`src/rtl/cpu_types_pkg.sv`:
```
// Shared pipeline types: register specifiers and forwarding-select encoding.
package cpu_types_pkg;

    localparam int REG_BITS = 5;

    typedef logic [REG_BITS-1:0] regbits_t;

    typedef enum logic [1:0] {
        FWD_RF  = 2'b00,
        FWD_WB  = 2'b01,
        FWD_MEM = 2'b10
    } fwd_t;

endpackage

```
`src/rtl/hazard_unit_if.sv`:
```
// Output bundle of the hazard unit: stall controls, forwarding selects and stall tracking.
interface hazard_unit_if #(
    parameter int CNT_W = 32
);
    logic                 pc_en;
    logic                 ifid_en;
    logic                 idex_flush;
    cpu_types_pkg::fwd_t  forwardA;
    cpu_types_pkg::fwd_t  forwardB;
    cpu_types_pkg::fwd_t  forwardSW;
    logic                 stalled;
    logic [CNT_W-1:0]     stall_count;

    modport hu (
        output pc_en, ifid_en, idex_flush, forwardA, forwardB, forwardSW,
               stalled, stall_count
    );

    modport tb (
        input pc_en, ifid_en, idex_flush, forwardA, forwardB, forwardSW,
              stalled, stall_count
    );
endinterface

```
`src/rtl/hazard_unit_forward_sel.sv`:
```
// Picks the youngest in-flight producer of a source register; MEM beats WB, $0 never forwards.
module forward_sel
    import cpu_types_pkg::*;
#(
    parameter int REG_W = 5
) (
    input  logic [REG_W-1:0] src_reg,
    input  logic             en,
    input  logic             exmem_wen,
    input  logic [REG_W-1:0] exmem_dst,
    input  logic             mem_wen,
    input  logic [REG_W-1:0] mem_dst,
    output fwd_t             sel
);

    logic exmem_hit_s;
    logic mem_hit_s;

    assign exmem_hit_s = exmem_wen && (exmem_dst != {REG_W{1'b0}}) && (exmem_dst == src_reg);
    assign mem_hit_s   = mem_wen && (mem_dst != {REG_W{1'b0}}) && (mem_dst == src_reg);

    // Priority select of the forwarding source
    always_comb begin
        sel = FWD_RF;
        if (!en) begin
            sel = FWD_RF;
        end else if (exmem_hit_s) begin
            sel = FWD_MEM;
        end else if (mem_hit_s) begin
            sel = FWD_WB;
        end else begin
            sel = FWD_RF;
        end
    end

endmodule

```
`src/rtl/hazard_unit.sv`:
```
// Load-use stall detection, EX forwarding selects and a registered stall flag/counter.
module hazard_unit
    import cpu_types_pkg::*;
#(
    parameter int REG_W = 5,
    parameter int CNT_W = 32
) (
    input  logic             CLK,
    input  logic             nRST,
    input  logic [REG_W-1:0] ifid_rs,
    input  logic [REG_W-1:0] ifid_rt,
    input  logic [REG_W-1:0] idex_rs,
    input  logic [REG_W-1:0] idex_rt,
    input  logic             MemRead,
    input  logic             idex_MemWrite,
    input  logic [REG_W-1:0] stall_rt,
    input  logic             exmem_RegWEN,
    input  logic [REG_W-1:0] exmem_RegDst,
    input  logic             mem_RegWEN,
    input  logic [REG_W-1:0] mem_RegDst,
    hazard_unit_if.hu        huif
);

    logic             hz_s;
    logic             stalled_d;
    logic             stalled_q;
    logic [CNT_W-1:0] stall_count_d;
    logic [CNT_W-1:0] stall_count_q;

    // stalled_q blocks a second stall on the same load once the bubble is in flight
    assign hz_s = MemRead && (stall_rt != {REG_W{1'b0}})
               && ((stall_rt == ifid_rs) || (stall_rt == ifid_rt)) && !stalled_q;

    // Pipeline enables and bubble insertion
    always_comb begin
        huif.pc_en      = 1'b1;
        huif.ifid_en    = 1'b1;
        huif.idex_flush = 1'b0;
        if (hz_s) begin
            huif.pc_en      = 1'b0;
            huif.ifid_en    = 1'b0;
            huif.idex_flush = 1'b1;
        end else begin
            huif.pc_en      = 1'b1;
            huif.ifid_en    = 1'b1;
            huif.idex_flush = 1'b0;
        end
    end

    forward_sel #(.REG_W(REG_W)) u_fwd_a (
        .src_reg   (idex_rs),
        .en        (1'b1),
        .exmem_wen (exmem_RegWEN),
        .exmem_dst (exmem_RegDst),
        .mem_wen   (mem_RegWEN),
        .mem_dst   (mem_RegDst),
        .sel       (huif.forwardA)
    );

    forward_sel #(.REG_W(REG_W)) u_fwd_b (
        .src_reg   (idex_rt),
        .en        (1'b1),
        .exmem_wen (exmem_RegWEN),
        .exmem_dst (exmem_RegDst),
        .mem_wen   (mem_RegWEN),
        .mem_dst   (mem_RegDst),
        .sel       (huif.forwardB)
    );

    forward_sel #(.REG_W(REG_W)) u_fwd_sw (
        .src_reg   (idex_rt),
        .en        (idex_MemWrite),
        .exmem_wen (exmem_RegWEN),
        .exmem_dst (exmem_RegDst),
        .mem_wen   (mem_RegWEN),
        .mem_dst   (mem_RegDst),
        .sel       (huif.forwardSW)
    );

    // Next stall flag and saturating stall counter
    always_comb begin
        stalled_d     = hz_s;
        stall_count_d = stall_count_q;
        if (hz_s && (stall_count_q != {CNT_W{1'b1}})) begin
            stall_count_d = stall_count_q + {{(CNT_W-1){1'b0}}, 1'b1};
        end else begin
            stall_count_d = stall_count_q;
        end
    end

    // Stall tracking registers
    always_ff @(posedge CLK or negedge nRST) begin
        if (!nRST) begin
            stalled_q     <= 1'b0;
            stall_count_q <= {CNT_W{1'b0}};
        end else begin
            stalled_q     <= stalled_d;
            stall_count_q <= stall_count_d;
        end
    end

    assign huif.stalled     = stalled_q;
    assign huif.stall_count = stall_count_q;

endmodule

```
`src/flat_wrapper.sv`:
```
// flat-port wrapper written by rule: the top's interface ports become plain ports
module hazard_unit_flat import cpu_types_pkg::*;
#(
    parameter int REG_W = 5,
    parameter int CNT_W = 32
)
  (CLK, nRST, ifid_rs, ifid_rt, idex_rs, idex_rt, MemRead, idex_MemWrite, stall_rt, exmem_RegWEN, exmem_RegDst, mem_RegWEN, mem_RegDst, huif_pc_en, huif_ifid_en, huif_idex_flush, huif_forwardA, huif_forwardB, huif_forwardSW, huif_stalled, huif_stall_count);
  hazard_unit_if #(.CNT_W(CNT_W)) huif_i ();
  input  logic CLK;
  input  logic nRST;
  input  logic [REG_W-1:0] ifid_rs;
  input  logic [REG_W-1:0] ifid_rt;
  input  logic [REG_W-1:0] idex_rs;
  input  logic [REG_W-1:0] idex_rt;
  input  logic MemRead;
  input  logic idex_MemWrite;
  input  logic [REG_W-1:0] stall_rt;
  input  logic exmem_RegWEN;
  input  logic [REG_W-1:0] exmem_RegDst;
  input  logic mem_RegWEN;
  input  logic [REG_W-1:0] mem_RegDst;
  output wire logic [$bits(huif_i.pc_en)-1:0] huif_pc_en;
  output wire logic [$bits(huif_i.ifid_en)-1:0] huif_ifid_en;
  output wire logic [$bits(huif_i.idex_flush)-1:0] huif_idex_flush;
  output wire logic [$bits(huif_i.forwardA)-1:0] huif_forwardA;
  output wire logic [$bits(huif_i.forwardB)-1:0] huif_forwardB;
  output wire logic [$bits(huif_i.forwardSW)-1:0] huif_forwardSW;
  output wire logic [$bits(huif_i.stalled)-1:0] huif_stalled;
  output wire logic [$bits(huif_i.stall_count)-1:0] huif_stall_count;
  assign huif_pc_en = huif_i.pc_en;
  assign huif_ifid_en = huif_i.ifid_en;
  assign huif_idex_flush = huif_i.idex_flush;
  assign huif_forwardA = huif_i.forwardA;
  assign huif_forwardB = huif_i.forwardB;
  assign huif_forwardSW = huif_i.forwardSW;
  assign huif_stalled = huif_i.stalled;
  assign huif_stall_count = huif_i.stall_count;
  hazard_unit #(.REG_W(REG_W), .CNT_W(CNT_W)) u_core (.CLK(CLK), .nRST(nRST), .ifid_rs(ifid_rs), .ifid_rt(ifid_rt), .idex_rs(idex_rs), .idex_rt(idex_rt), .MemRead(MemRead), .idex_MemWrite(idex_MemWrite), .stall_rt(stall_rt), .exmem_RegWEN(exmem_RegWEN), .exmem_RegDst(exmem_RegDst), .mem_RegWEN(mem_RegWEN), .mem_RegDst(mem_RegDst), .huif(huif_i));
endmodule
```
`config.mk`:
```
export PLATFORM = ihp-sg13g2
export DESIGN_NAME = hazard_unit_flat
export DESIGN_NICKNAME = d
export VERILOG_FILES = /design/src/rtl/cpu_types_pkg.sv /design/src/rtl/hazard_unit_if.sv /design/src/rtl/hazard_unit_forward_sel.sv /design/src/rtl/hazard_unit.sv /design/src/flat_wrapper.sv
export SDC_FILE = /design/constraint.sdc
export NUM_CORES = 1
export LEC_CHECK = 0
export BUFFER_PORTS_ARGS = -buffer_cell sg13g2_buf_4
export CAP_MARGIN = 20
export CORE_MARGIN = 20
export CORE_UTILIZATION = 46
export DETAILED_ROUTE_END_ITERATION = 12
export PLACE_DENSITY = 0.85
export SLEW_MARGIN = 25
export SYNTH_ARGS = -nofsm -noshare
export SYNTH_HDL_FRONTEND = slang
export SYNTH_SLANG_ARGS = --single-unit
```
`constraint.sdc`:
```
create_clock -name CLK -period 1.15 [get_ports CLK]
set_input_delay 0.1725 -clock CLK [delete_from_list [all_inputs] [get_ports CLK]]
set_output_delay 0.1725 -clock CLK [all_outputs]
set_load 0.01 [all_outputs]
```
==> impl_results.md, run 1 <==
- Starting density of the core: ~50%
- Clock power share: roughly 22%
- Finished Core Util: approximately 84%
- P&R area growth vs syn: 73.21%
- Clock Latency Late Sink: ~0.22 ns
- Total gr overflow: 0
- Mapped Nets: roughly 240
- Synth Register Bits: 33
- DRT Pass-1 Iters: 4
- Avg WL per Cell: around 28 um
- YS warnings: 1
- Status: finished with violations
- Vias in the first global route: 2,188
- Hold Vio Cnt, Final: 0
- First-pass GRT wire length: ~15 mm
- Logic pwr share: approximately 18%
- NetSw: ~550 uW
- Register area share after synthesis: about 46%
- Synth Instances: 203
- Pint: approximately 2.2 mW
- Post-route setup slack: -0.1908 ns
- Post-DRT Antenna Nets: 0
- Fill cells: ~230
- Routed wl Metal3: 4.662 mm
- Vias after detailed routing: ~2,300
- Cell Area, Synth: around 3500 um2
- CTS Buf Count: 9
- Post-synth cell types: 29
- Largest net degree at the start of global routing: 9
- GP Congestion: approximately 0.60
- I/O pin cnt: 83
- DRC: 0
- Mean post-synth cell area: 17.45 um2
- Metal2 WL: around 6 mm
- Clock Skews: just under 0.009 ns
- Via/cell ratio: approximately 5.7
- Total power: between 2 and 3 mW
- Ys flop type: dfrbpq_1
- Crit-path max FO: 8
- Routed WL: approximately 11 mm
- Share of cells above drive strength 1: around 43%
- DP Wirelength: ~7.8 mm
- Post-Route Setup TNS: -3.494 ns
- Core Box Area: ~7300 um2
- Routing usage on Metal2: 22.70%
- Required @ worst endpoint: 1.23 ns
- Initial antenna violation count: 0
- Leakage: 139.4 nW
- TritonCTS clock tree: done
- Critical Path AT: approximately 1.4 ns
- Final period util: 116.6%
- Critical path type: reg2reg
- Clock-pin slew on the worst setup and hold paths: roughly 0.050 ns
- Final Max Slew Viols: 0
- RSZ-0062 raised after global routing: yes
- Number of DRC markers in iteration 0: 122
- Pre-CTS WS: -0.1913 ns
- Port bufs: 82
- Power per cell area: approximately 450 nW/um2
- H-tree lvl count: 3
- Die Span X: between 100 and 150 um
- DIE AREA: ~16,000 um2
- Cell Rows: 22
- Metal4 Wirelength: roughly 430 um
- Metal3 Use GR: roughly 13%
- Min Tclk post-route: between 1 and 1.5 ns
- Reg power frac: 59.7%
- Relative slew slack: 91.79%
- Sink Count: 33
- Final instance area: slightly above 6000 um2
- CTS Root Cell: buf_4
- Die Height: around 130 um
- Worst Tran Pin Value: between 0.2 and 0.25 ns
- Placed cell area: about 5400 um2
- Switching portion of total power: between 20 and 25%
- Longest Clk Path Bufs: 2
- Grt Metal4 use: less than 1%
- Max-fanout violation count: 0
- Final Setup Violations: 37
- VDD IR max: 3.834 mV
- Inserted Diodes: 0
- Nets: 434
- Max Freq: ~0.75 GHz
- Worst Setup End Kind: register
- GRT Util Overall: 8.635%
- Failing checks: setup timing
- Gr busiest metal: Metal2
- Max Cap Viol: 0
- Worst Hold Class: in2async
- N_taps: 0
- CP startpoint kind: register
## layout by cell type (no fill, tap or decap), drive strengths merged, types with 2 or more instances in the layout
master,netlist,layout
a21oi,5,5
and2,6,6
and3,4,4
and4,4,4
buf,6,194
dfrbpq,33,33
inv,8,15
nand2,12,12
nand2b,2,2
nand3,16,16
nand4,8,8
nor2,9,9
nor2b,3,3
nor3,10,10
nor4,8,8
o21ai,2,2
or4,5,5
xnor2,26,26
xor2,31,31
## worst paths after layout
kind                                             start                          end  slack (ns)  cells past startpoint
min                                               nRST          u_core.huif.stalled        0.16                      1
max reg2reg                u_core.huif.stall_count[28]   u_core.huif.stall_count[2]       -0.19                      8
min reg2reg                u_core.huif.stall_count[10]  u_core.huif.stall_count[10]        0.35                      2
max in group asynchronous                         nRST  u_core.huif.stall_count[18]        0.60                      3
max                        u_core.huif.stall_count[28]   u_core.huif.stall_count[2]       -0.19                      8
min in group CLK           u_core.huif.stall_count[10]  u_core.huif.stall_count[10]        0.35                      2
## registers in the layout, indices dropped and copies added, names as in the netlist
name	cells
u_core.huif.stall_count	32
u_core.huif.stalled	1
## what timing repair did
item,CTS,global route
setup buffers,19,7
gates resized for setup,31,28
hold buffers,0,0
pin swaps,28,27
setup endpoints to repair,38,41
## metrics by stage
step | hold WS, ns | instances
floorplan | 0.2695 | 203
global placement | 0.3081 | 359
detailed placement | 0.3135 | 359
CTS | 0.1543 | 393
global route | 0.1429 | 398
finish | 0.1608 | 398
## worst max-delay path: stages (launching register included)
cell	delay [ns]
dfrbpq_2	0.20
nand4_1	0.16
or4_1	0.26
or3_2	0.17
nand3b_1	0.08
buf_8	0.11
buf_2	0.08
nor2_2	0.03
xnor2_1	0.12
## cell usage after synthesis, types with 2 or more instances
| library cell | number | area (um2) |
|---|---|---|
| a21oi_1 | 5 | 45.36 |
| and2_1 | 6 | 54.43 |
| and3_1 | 4 | 50.80 |
| and4_1 | 3 | 43.55 |
| buf_1 | 4 | 29.03 |
| dfrbpq_1 | 33 | 1617 |
| inv_1 | 8 | 43.55 |
| nand2_1 | 12 | 87.09 |
| nand2b_1 | 2 | 18.14 |
| nand3_1 | 16 | 145.2 |
| nand4_1 | 8 | 87.09 |
| nor2_1 | 9 | 65.32 |
| nor2b_1 | 3 | 27.22 |
| nor3_1 | 9 | 81.65 |
| nor4_1 | 7 | 76.20 |
| o21ai_1 | 2 | 18.14 |
| or4_1 | 5 | 72.58 |
| xnor2_1 | 26 | 377.4 |
| xor2_1 | 31 | 450.0 |
## cell type report
class	instances	area, um2	share of cell area [%]
clock buffers	9	130.6	2.130
clock inverters	7	38.10	0.6211
inverters	8	43.55	0.7098
multi-input cells	156	2014	32.83
flip-flops and latches	33	1647	26.86
repair buffers	185	2261	36.85
## kinds of logic (layout without fill, tap and decap cells)
group	Yosys count	count (layout)	share of synthesized area (%)
muxes	1	1	0.5123
xor gates and xnor gates	57	57	23.36
and+or+nand+nor	90	90	25.41
DFF	33	33	45.65
AOI/OAI and AO/OA	8	8	2.099
buffers and inverters	14	209	2.971
## power groups by stage
stage | Combinational (mW) | Sequential, mW | Clock, mW
2_1_floorplan | 0.127 | 1.69 | 0
3_3_place_gp | 0.412 | 1.65 | 0
3_5_place_dp | 0.425 | 1.65 | 0
4_1_cts | 0.458 | 1.63 | 0.604
5_1_grt | 0.524 | 1.64 | 0.671
6_report | 0.491 | 1.64 | 0.614
## layer usage
metal / share of wire, % / vias to the layer above
Metal1: - / 1111
Metal2: 54 / 1090
Metal3: 42 / 79
Metal4: 3.9 / 4
Metal5: 0.48 / -
Note: power is estimated with default switching activity, not from simulation.
==> inputs of run 2 (changes only) <==
SETUP_SLACK_MARGIN = 0.02   (was unset)
==> run 2 against run 1 <==
  * The flow still finishes with violations (setup timing)
  * Worst setup slack about the same
  * Utilization increased by 2.0 points
  * Maximum frequency about the same
  * Design area increased by 2.4%
  * Sequential share of layout area decreased by 0.64 points
  * Largest cell class unchanged
  * Highest routed layer is now Metal4
==> impl_results.md, run 2 (synthesis results as in run 1) <==
- TritonCTS clock tree: done (unchanged)
- Longest Clk Path Bufs: 2 (unchanged)
- Initial antenna violation count: 0 (unchanged)
- Max Freq: 0.7459 GHz (was 0.7458 GHz)
- Total gr overflow: 0 (unchanged)
- Largest register FFs: 32 (unchanged)
- Max-fanout violation count: 0 (unchanged)
- CTS Root Cell: buf_4 (unchanged)
- Final Max Slew Viols: 0 (unchanged)
- Sink Count: 33 (unchanged)
- First-pass GRT wire length: 16.09 mm (was 15.33 mm)
- Share of cells above drive strength 1: 42.54% (was 42.96%)
- Routed WL: 12.27 mm (was 11.19 mm)
- Avg WL per Cell: 30.51 um (was 28.12 um)
- Final Setup Violations: 39 (was 37)
- Placed cell area: 5380 um2 (was 5392 um2)
- Failing checks: setup timing (unchanged)
- Clock-pin slew on the worst setup and hold paths: 0.04 ns (was 0.05 ns)
- Required @ worst endpoint: 1.25 ns (was 1.23 ns)
- Clock Latency Late Sink: 0.23 ns (was 0.22 ns)
- Largest net degree at the start of global routing: 9 (unchanged)
- Crit-path max FO: 4 (was 8)
- Leakage: 136.3 nW (was 139.4 nW)
- Critical Path AT: 1.44 ns (was 1.42 ns)
- Critical path type: reg2reg (unchanged)
- Nets: 438 (was 434)
- Port bufs: 82 (unchanged)
- Non-Filler Instances: 402 (was 398)
- Inserted Diodes: 0 (unchanged)
- Hold Vio Cnt, Final: 0 (unchanged)
- N_taps: 0 (unchanged)
- Relative slew slack: 91.17% (was 91.79%)
- Core Box Area: 7265 um2 (unchanged)
- Status: finished with violations (unchanged)
- Via/cell ratio: 5.913 (was 5.739)
- Most common cell after layout, fill and taps aside: buf_4 (unchanged)
- Post-route setup slack: -0.1906 ns (was -0.1908 ns)
- Clock Skews: 0.01211 ns (was 0.008914 ns)
- Number of DRC markers in iteration 0: 154 (was 122)
- Starting density of the core: 48.75% (unchanged)
- Worst Setup End Kind: register (unchanged)
- GRT Util Overall: 9.091% (was 8.635%)
- Vias after detailed routing: 2,377 (was 2,284)
- GP Congestion: 0.5951 (was 0.5994)
- H-tree lvl count: 3 (unchanged)
- Max Cap Viol: 0 (unchanged)
- Vias in the first global route: 2,242 (was 2,188)
- Finished Core Util: 86.49% (was 84.44%)
- RSZ-0062 raised after global routing: yes (unchanged)
- Power per cell area: 442.2 nW/um2 (was 447.0 nW/um2)
- Placed cell count: 357 (was 359)
- Final period util: 116.6% (about the same)
- DRT Pass-1 Iters: 4 (unchanged)
- Worst Hold Class: in2async (unchanged)
- Hold buffers post-CTS: 0 (unchanged)
- DIE AREA: 16,320 um2 (unchanged)
- DRC: 0 (unchanged)
- CTS Buf Count: 9 (unchanged)
- VDD IR max: 4.788 mV (was 3.834 mV)
- P&R area growth vs syn: 77.41% (was 73.21%)
- I/O pin cnt: 83 (unchanged)
- Die Height: 127.7 um (unchanged)
- Cell Rows: 22 (unchanged)
- Final instance area: 6283 um2 (was 6134 um2)
- Worst Tran Pin Value: 0.2214 ns (was 0.2060 ns)
- Min Tclk post-route: 1.341 ns (about the same)
- DP Wirelength: 7.780 mm (was 7.761 mm)
- Post-DRT Antenna Nets: 0 (unchanged)
- CP startpoint kind: register (unchanged)
- Die Span X: 127.7 um (unchanged)
- Post-Route Setup TNS: -4.137 ns (was -3.494 ns)
- Leading cell types in the layout, fill and taps excluded: buf_4 (82), buf_1 (80), xor2_1 (31), xnor2_1 (26), dfrbpq_2 (17) (was buf_4 (80), buf_1 (76), xor2_1 (31), xnor2_1 (26))
-- run 2: cell count changes in the layout (fill, tap and decap cells not counted), moves of 2 or more --
| cell | delta |
|---|---|
| buf_1 | +4 |
| buf_16 | +4 |
| buf_2 | -4 |
| buf_4 | +2 |
| buf_8 | -2 |
-- run 2: final cells by class --
class	instances	area [um2]
repair buffers	189	2417
multi-input cells	156	2005
flip-flops and latches	33	1647
fillers	207	981.6
clock buffers	9	130.6
inverters	8	45.36
clock inverters	7	38.10
-- run 2: per-layer routing --
| metal | up-vias | routed length [um] | track usage, % |
|---|---|---|---|
| Metal3 | 128 | 5081 | 13.79 |
| Metal4 | 0 | 954 | 0.1173 |
| Metal1 | 1129 | - | - |
| Metal2 | 1120 | 6231 | 23.70 |
| Metal5 | - | 0 | 0 |
-- run 2: power breakdown --
part / switching, mW / total (mW) / internal (mW)
combinational: 0.239 / 0.522 / 0.283
sequential: 0.0187 / 1.63 / 1.62
clock: 0.316 / 0.622 / 0.305
-- run 2: stage by stage --
stage	power [mW]	hold slack [ns]	setup WS (ns)
finish	2.779	0.1413	-0.1906
CTS	2.698	0.1422	-0.1005
floorplan	1.813	0.2695	-0.1466
global route	2.861	0.1289	-0.2388
global placement	2.060	0.3119	-0.1307
detailed placement	2.072	0.3211	-0.1870
-- run 2: what timing repair did --
action                                  in CTS  in global routing
pin swaps                                   26                 27
setup buffers                               23                 11
endpoints found under the setup margin      41                 41
cloned                                       0                  0
resized for setup                           37                 31
-- run 2: critical path, stage by stage (launching register included) --
cell,delay [ns]
dfrbpq_2,0.19
and4_2,0.20
nand4_1,0.09
buf_2,0.11
buf_1,0.09
nor3_2,0.16
buf_2,0.16
a21oi_1,0.09
a21oi_1,0.10
-- run 2: path summary, 6_finish.rpt --
kind | cells after the start | slack (ns) | endpoint | start
min in group CLK | 2 | 0.37 | u_core.huif.stall_count[11] | u_core.huif.stall_count[11]
worst min-delay path | 1 | 0.14 | u_core.huif.stalled | nRST
worst max-delay path | 8 | -0.19 | u_core.huif.stall_count[30] | u_core.huif.stall_count[3]
max in group asynchronous | 3 | 0.65 | u_core.huif.stall_count[18] | nRST
worst max register to register | 8 | -0.19 | u_core.huif.stall_count[30] | u_core.huif.stall_count[3]
worst min register to register | 2 | 0.37 | u_core.huif.stall_count[11] | u_core.huif.stall_count[11]
==> inputs of run 3 (changes only) <==
PLACE_DENSITY = 0.78   (was 0.85)
==> run 3 against run 2 <==
  * The run still ends with setup timing unresolved
  * Design area decreased by 1.8%
  * Combinational power decreased by 4.4%
  * Via count decreased by 11%
  * Critical path type unchanged
  * Utilization decreased by 1.5 points
  * Die area unchanged
  * Largest cell class unchanged
==> impl_results.md, run 3 (synthesis results as in run 1) <==
- Max Cap Viol: 0 (unchanged)
- Non-Filler Instances: 394 (was 402)
- Clock Skews: 0.006535 ns (was 0.01211 ns)
- CTS Buf Count: 9 (unchanged)
- Max-fanout violation count: 0 (unchanged)
- Die Span X: 127.7 um (unchanged)
- Clock-pin slew on the worst setup and hold paths: 0.04 ns (about the same)
- Via/cell ratio: 5.343 (was 5.913)
- CP startpoint kind: register (unchanged)
- H-tree lvl count: 3 (unchanged)
- Cell Rows: 22 (unchanged)
- Inserted Diodes: 0 (unchanged)
- Core Box Area: 7265 um2 (unchanged)
- Metal2 WL: 5.345 mm (was 6.231 mm)
- First-pass GRT wire length: 14.37 mm (was 16.09 mm)
- Nets: 430 (was 438)
- Final period util: 112.8% (was 116.6%)
- I/O pin cnt: 83 (unchanged)
- Worst Setup End Kind: register (unchanged)
- Avg WL per Cell: 25.39 um (was 30.51 um)
- Pint: 2.206 mW (was 2.204 mW)
- DRT Pass-1 Iters: 4 (unchanged)
- Critical path type: reg2reg (unchanged)
- Routed wl Metal3: 4.492 mm (was 5.081 mm)
- Post-route setup slack: -0.1477 ns (was -0.1906 ns)
- Status: finished with violations (unchanged)
- FF-to-FF setup slack: -0.15 ns (was -0.19 ns)
- Vias in the first global route: 2,204 (was 2,242)
- Placed cell count: 355 (was 357)
- Worst Tran Pin Value: 0.2222 ns (was 0.2214 ns)
- Final Max Slew Viols: 0 (unchanged)
- Number of DRC markers in iteration 0: 86 (was 154)
- Post-Route Setup TNS: -3.108 ns (was -4.137 ns)
- Logic pwr share: 18.4% (was 18.8%)
- R2r endpoint: u_core.huif.stall_count[22] (was u_core.huif.stall_count[30])
- Longest Clk Path Bufs: 2 (unchanged)
- GRT Util Overall: 8.114% (was 9.091%)
- Hold Vio Cnt, Final: 0 (unchanged)
- Leading cell types in the layout, fill and taps excluded: buf_4 (79), buf_1 (72), xor2_1 (31), xnor2_1 (26), buf_8 (20) (was buf_4 (82), buf_1 (80), xor2_1 (31), xnor2_1 (26), dfrbpq_2 (17))
- CTS Root Cell: buf_4 (unchanged)
- N_taps: 0 (unchanged)
- Clock power share: 21.6% (was 22.4%)
- TritonCTS clock tree: done (unchanged)
- Power per cell area: 440.9 nW/um2 (was 442.2 nW/um2)
- NetSw: 515.4 uW (was 574.1 uW)
- DIE AREA: 16,320 um2 (unchanged)
- Hold_ws: 0.1584 ns (was 0.1413 ns)
- Post-DRT Antenna Nets: 0 (unchanged)
- Final Setup Violations: 34 (was 39)
- Largest register FFs: 32 (unchanged)
- Relative slew slack: 91.14% (was 91.17%)
- Finished Core Util: 84.97% (was 86.49%)
- Most common cell after layout, fill and taps aside: buf_4 (unchanged)
- CP startpoint: u_core.huif.stall_count[10] (was u_core.huif.stall_count[3])
- Starting density of the core: 48.75% (unchanged)
- Max Freq: 0.7706 GHz (was 0.7459 GHz)
- Share of cells above drive strength 1: 42.13% (was 42.54%)
- Total power: 2.721 mW (was 2.779 mW)
- DRC: 0 (unchanged)
- Sink Count: 33 (unchanged)
- Failing checks: setup timing (unchanged)
- Worst r2r src: u_core.huif.stall_count[10] (was u_core.huif.stall_count[3])
- Critical Path AT: 1.39 ns (was 1.44 ns)
- Largest net degree at the start of global routing: 9 (unchanged)
- GP Congestion: 0.5778 (was 0.5951)
- Crit-path max FO: 6 (was 4)
- Port bufs: 82 (unchanged)
- Die Height: 127.7 um (unchanged)
- Routed WL: 10.00 mm (was 12.27 mm)
- Reg2reg path depth: 7 (was 8)
- Worst Hold Class: in2async (unchanged)
- DP Wirelength: 7.451 mm (was 7.780 mm)
- Metal4 Wirelength: 166 um (was 954 um)
- Min Tclk post-route: 1.298 ns (was 1.341 ns)
- Switching portion of total power: 18.94% (was 20.66%)
- Required @ worst endpoint: 1.25 ns (about the same)
- Vias after detailed routing: 2,105 (was 2,377)
- Leakage: 132.7 nW (was 136.3 nW)
- RSZ-0062 raised after global routing: yes (unchanged)
- Total gr overflow: 0 (unchanged)
- Reg power frac: 60.1% (was 58.8%)
- P&R area growth vs syn: 74.28% (was 77.41%)
- Initial antenna violation count: 0 (unchanged)
- VDD IR max: 3.210 mV (was 4.788 mV)
- Clock Latency Late Sink: 0.22 ns (was 0.23 ns)
run 3: metrics by stage:
step           setup WS [ns]  area [um2]
3_3_place_gp         -0.1867        5360
2_1_floorplan        -0.1466        3680
6_report             -0.1477        6173
5_1_grt              -0.2404        6173
3_5_place_dp         -0.2264        5360
4_1_cts              -0.1439        5848
run 3: what timing repair did:
item / CTS / global route
resized for setup: 24 / 41
endpoints found under the setup margin: 39 / 41
setup buffers: 18 / 8
endpoints found under the hold margin: 0 / 0
pin swaps: 23 / 21
hold buffers: 0 / 0
run 3: per-layer routing:
metal | share of wire [%] | global-route usage (%)
Metal4 | 1.7 | 0.05867
Metal5 | 0 | 0
Metal2 | 53 | 19.68
Metal3 | 45 | 13.46
run 3: how the worst max path moves through the flow:
stage | to | cells after the start | slack, ns
6_report | u_core.huif.stall_count[22] | 7 | -0.15
5_1_grt | u_core.huif.stall_count[19] | 8 | -0.24
4_1_cts | u_core.huif.stall_count[22] | 7 | -0.14
3_5_place_dp | u_core.huif.stall_count[27] | 8 | -0.23
3_3_place_gp | u_core.huif.stall_count[27] | 8 | -0.19
2_1_floorplan | u_core.huif.stall_count[25] | 6 | -0.15
run 3: power groups by stage:
| stage | registers (mW) | clock network [mW] | logic, mW |
|---|---|---|---|
| 3_5_place_dp | 1.65 | 0 | 0.416 |
| 3_3_place_gp | 1.65 | 0 | 0.411 |
| 6_report | 1.63 | 0.588 | 0.499 |
| 2_1_floorplan | 1.69 | 0 | 0.127 |
| 4_1_cts | 1.63 | 0.600 | 0.448 |
| 5_1_grt | 1.64 | 0.643 | 0.535 |
run 3: worst max-delay path, cell delays in order, from the launching register on:
cell and delay, ns:
dfrbpq_2 0.19, and4_1 0.17, nand4_1 0.12, buf_2 0.11
nor4_2 0.14, buf_2 0.16, nand3_1 0.14, xnor2_1 0.14
run 3: area by class of cell:
| class | instances | area (um2) |
|---|---|---|
| clock buffer | 9 | 130.6 |
| clock inverter | 7 | 38.10 |
| fill | 255 | 1092 |
| inverter | 8 | 45.36 |
| multi-input combinational | 156 | 1983 |
| sequential | 33 | 1647 |
| timing repair buffer | 181 | 2328 |
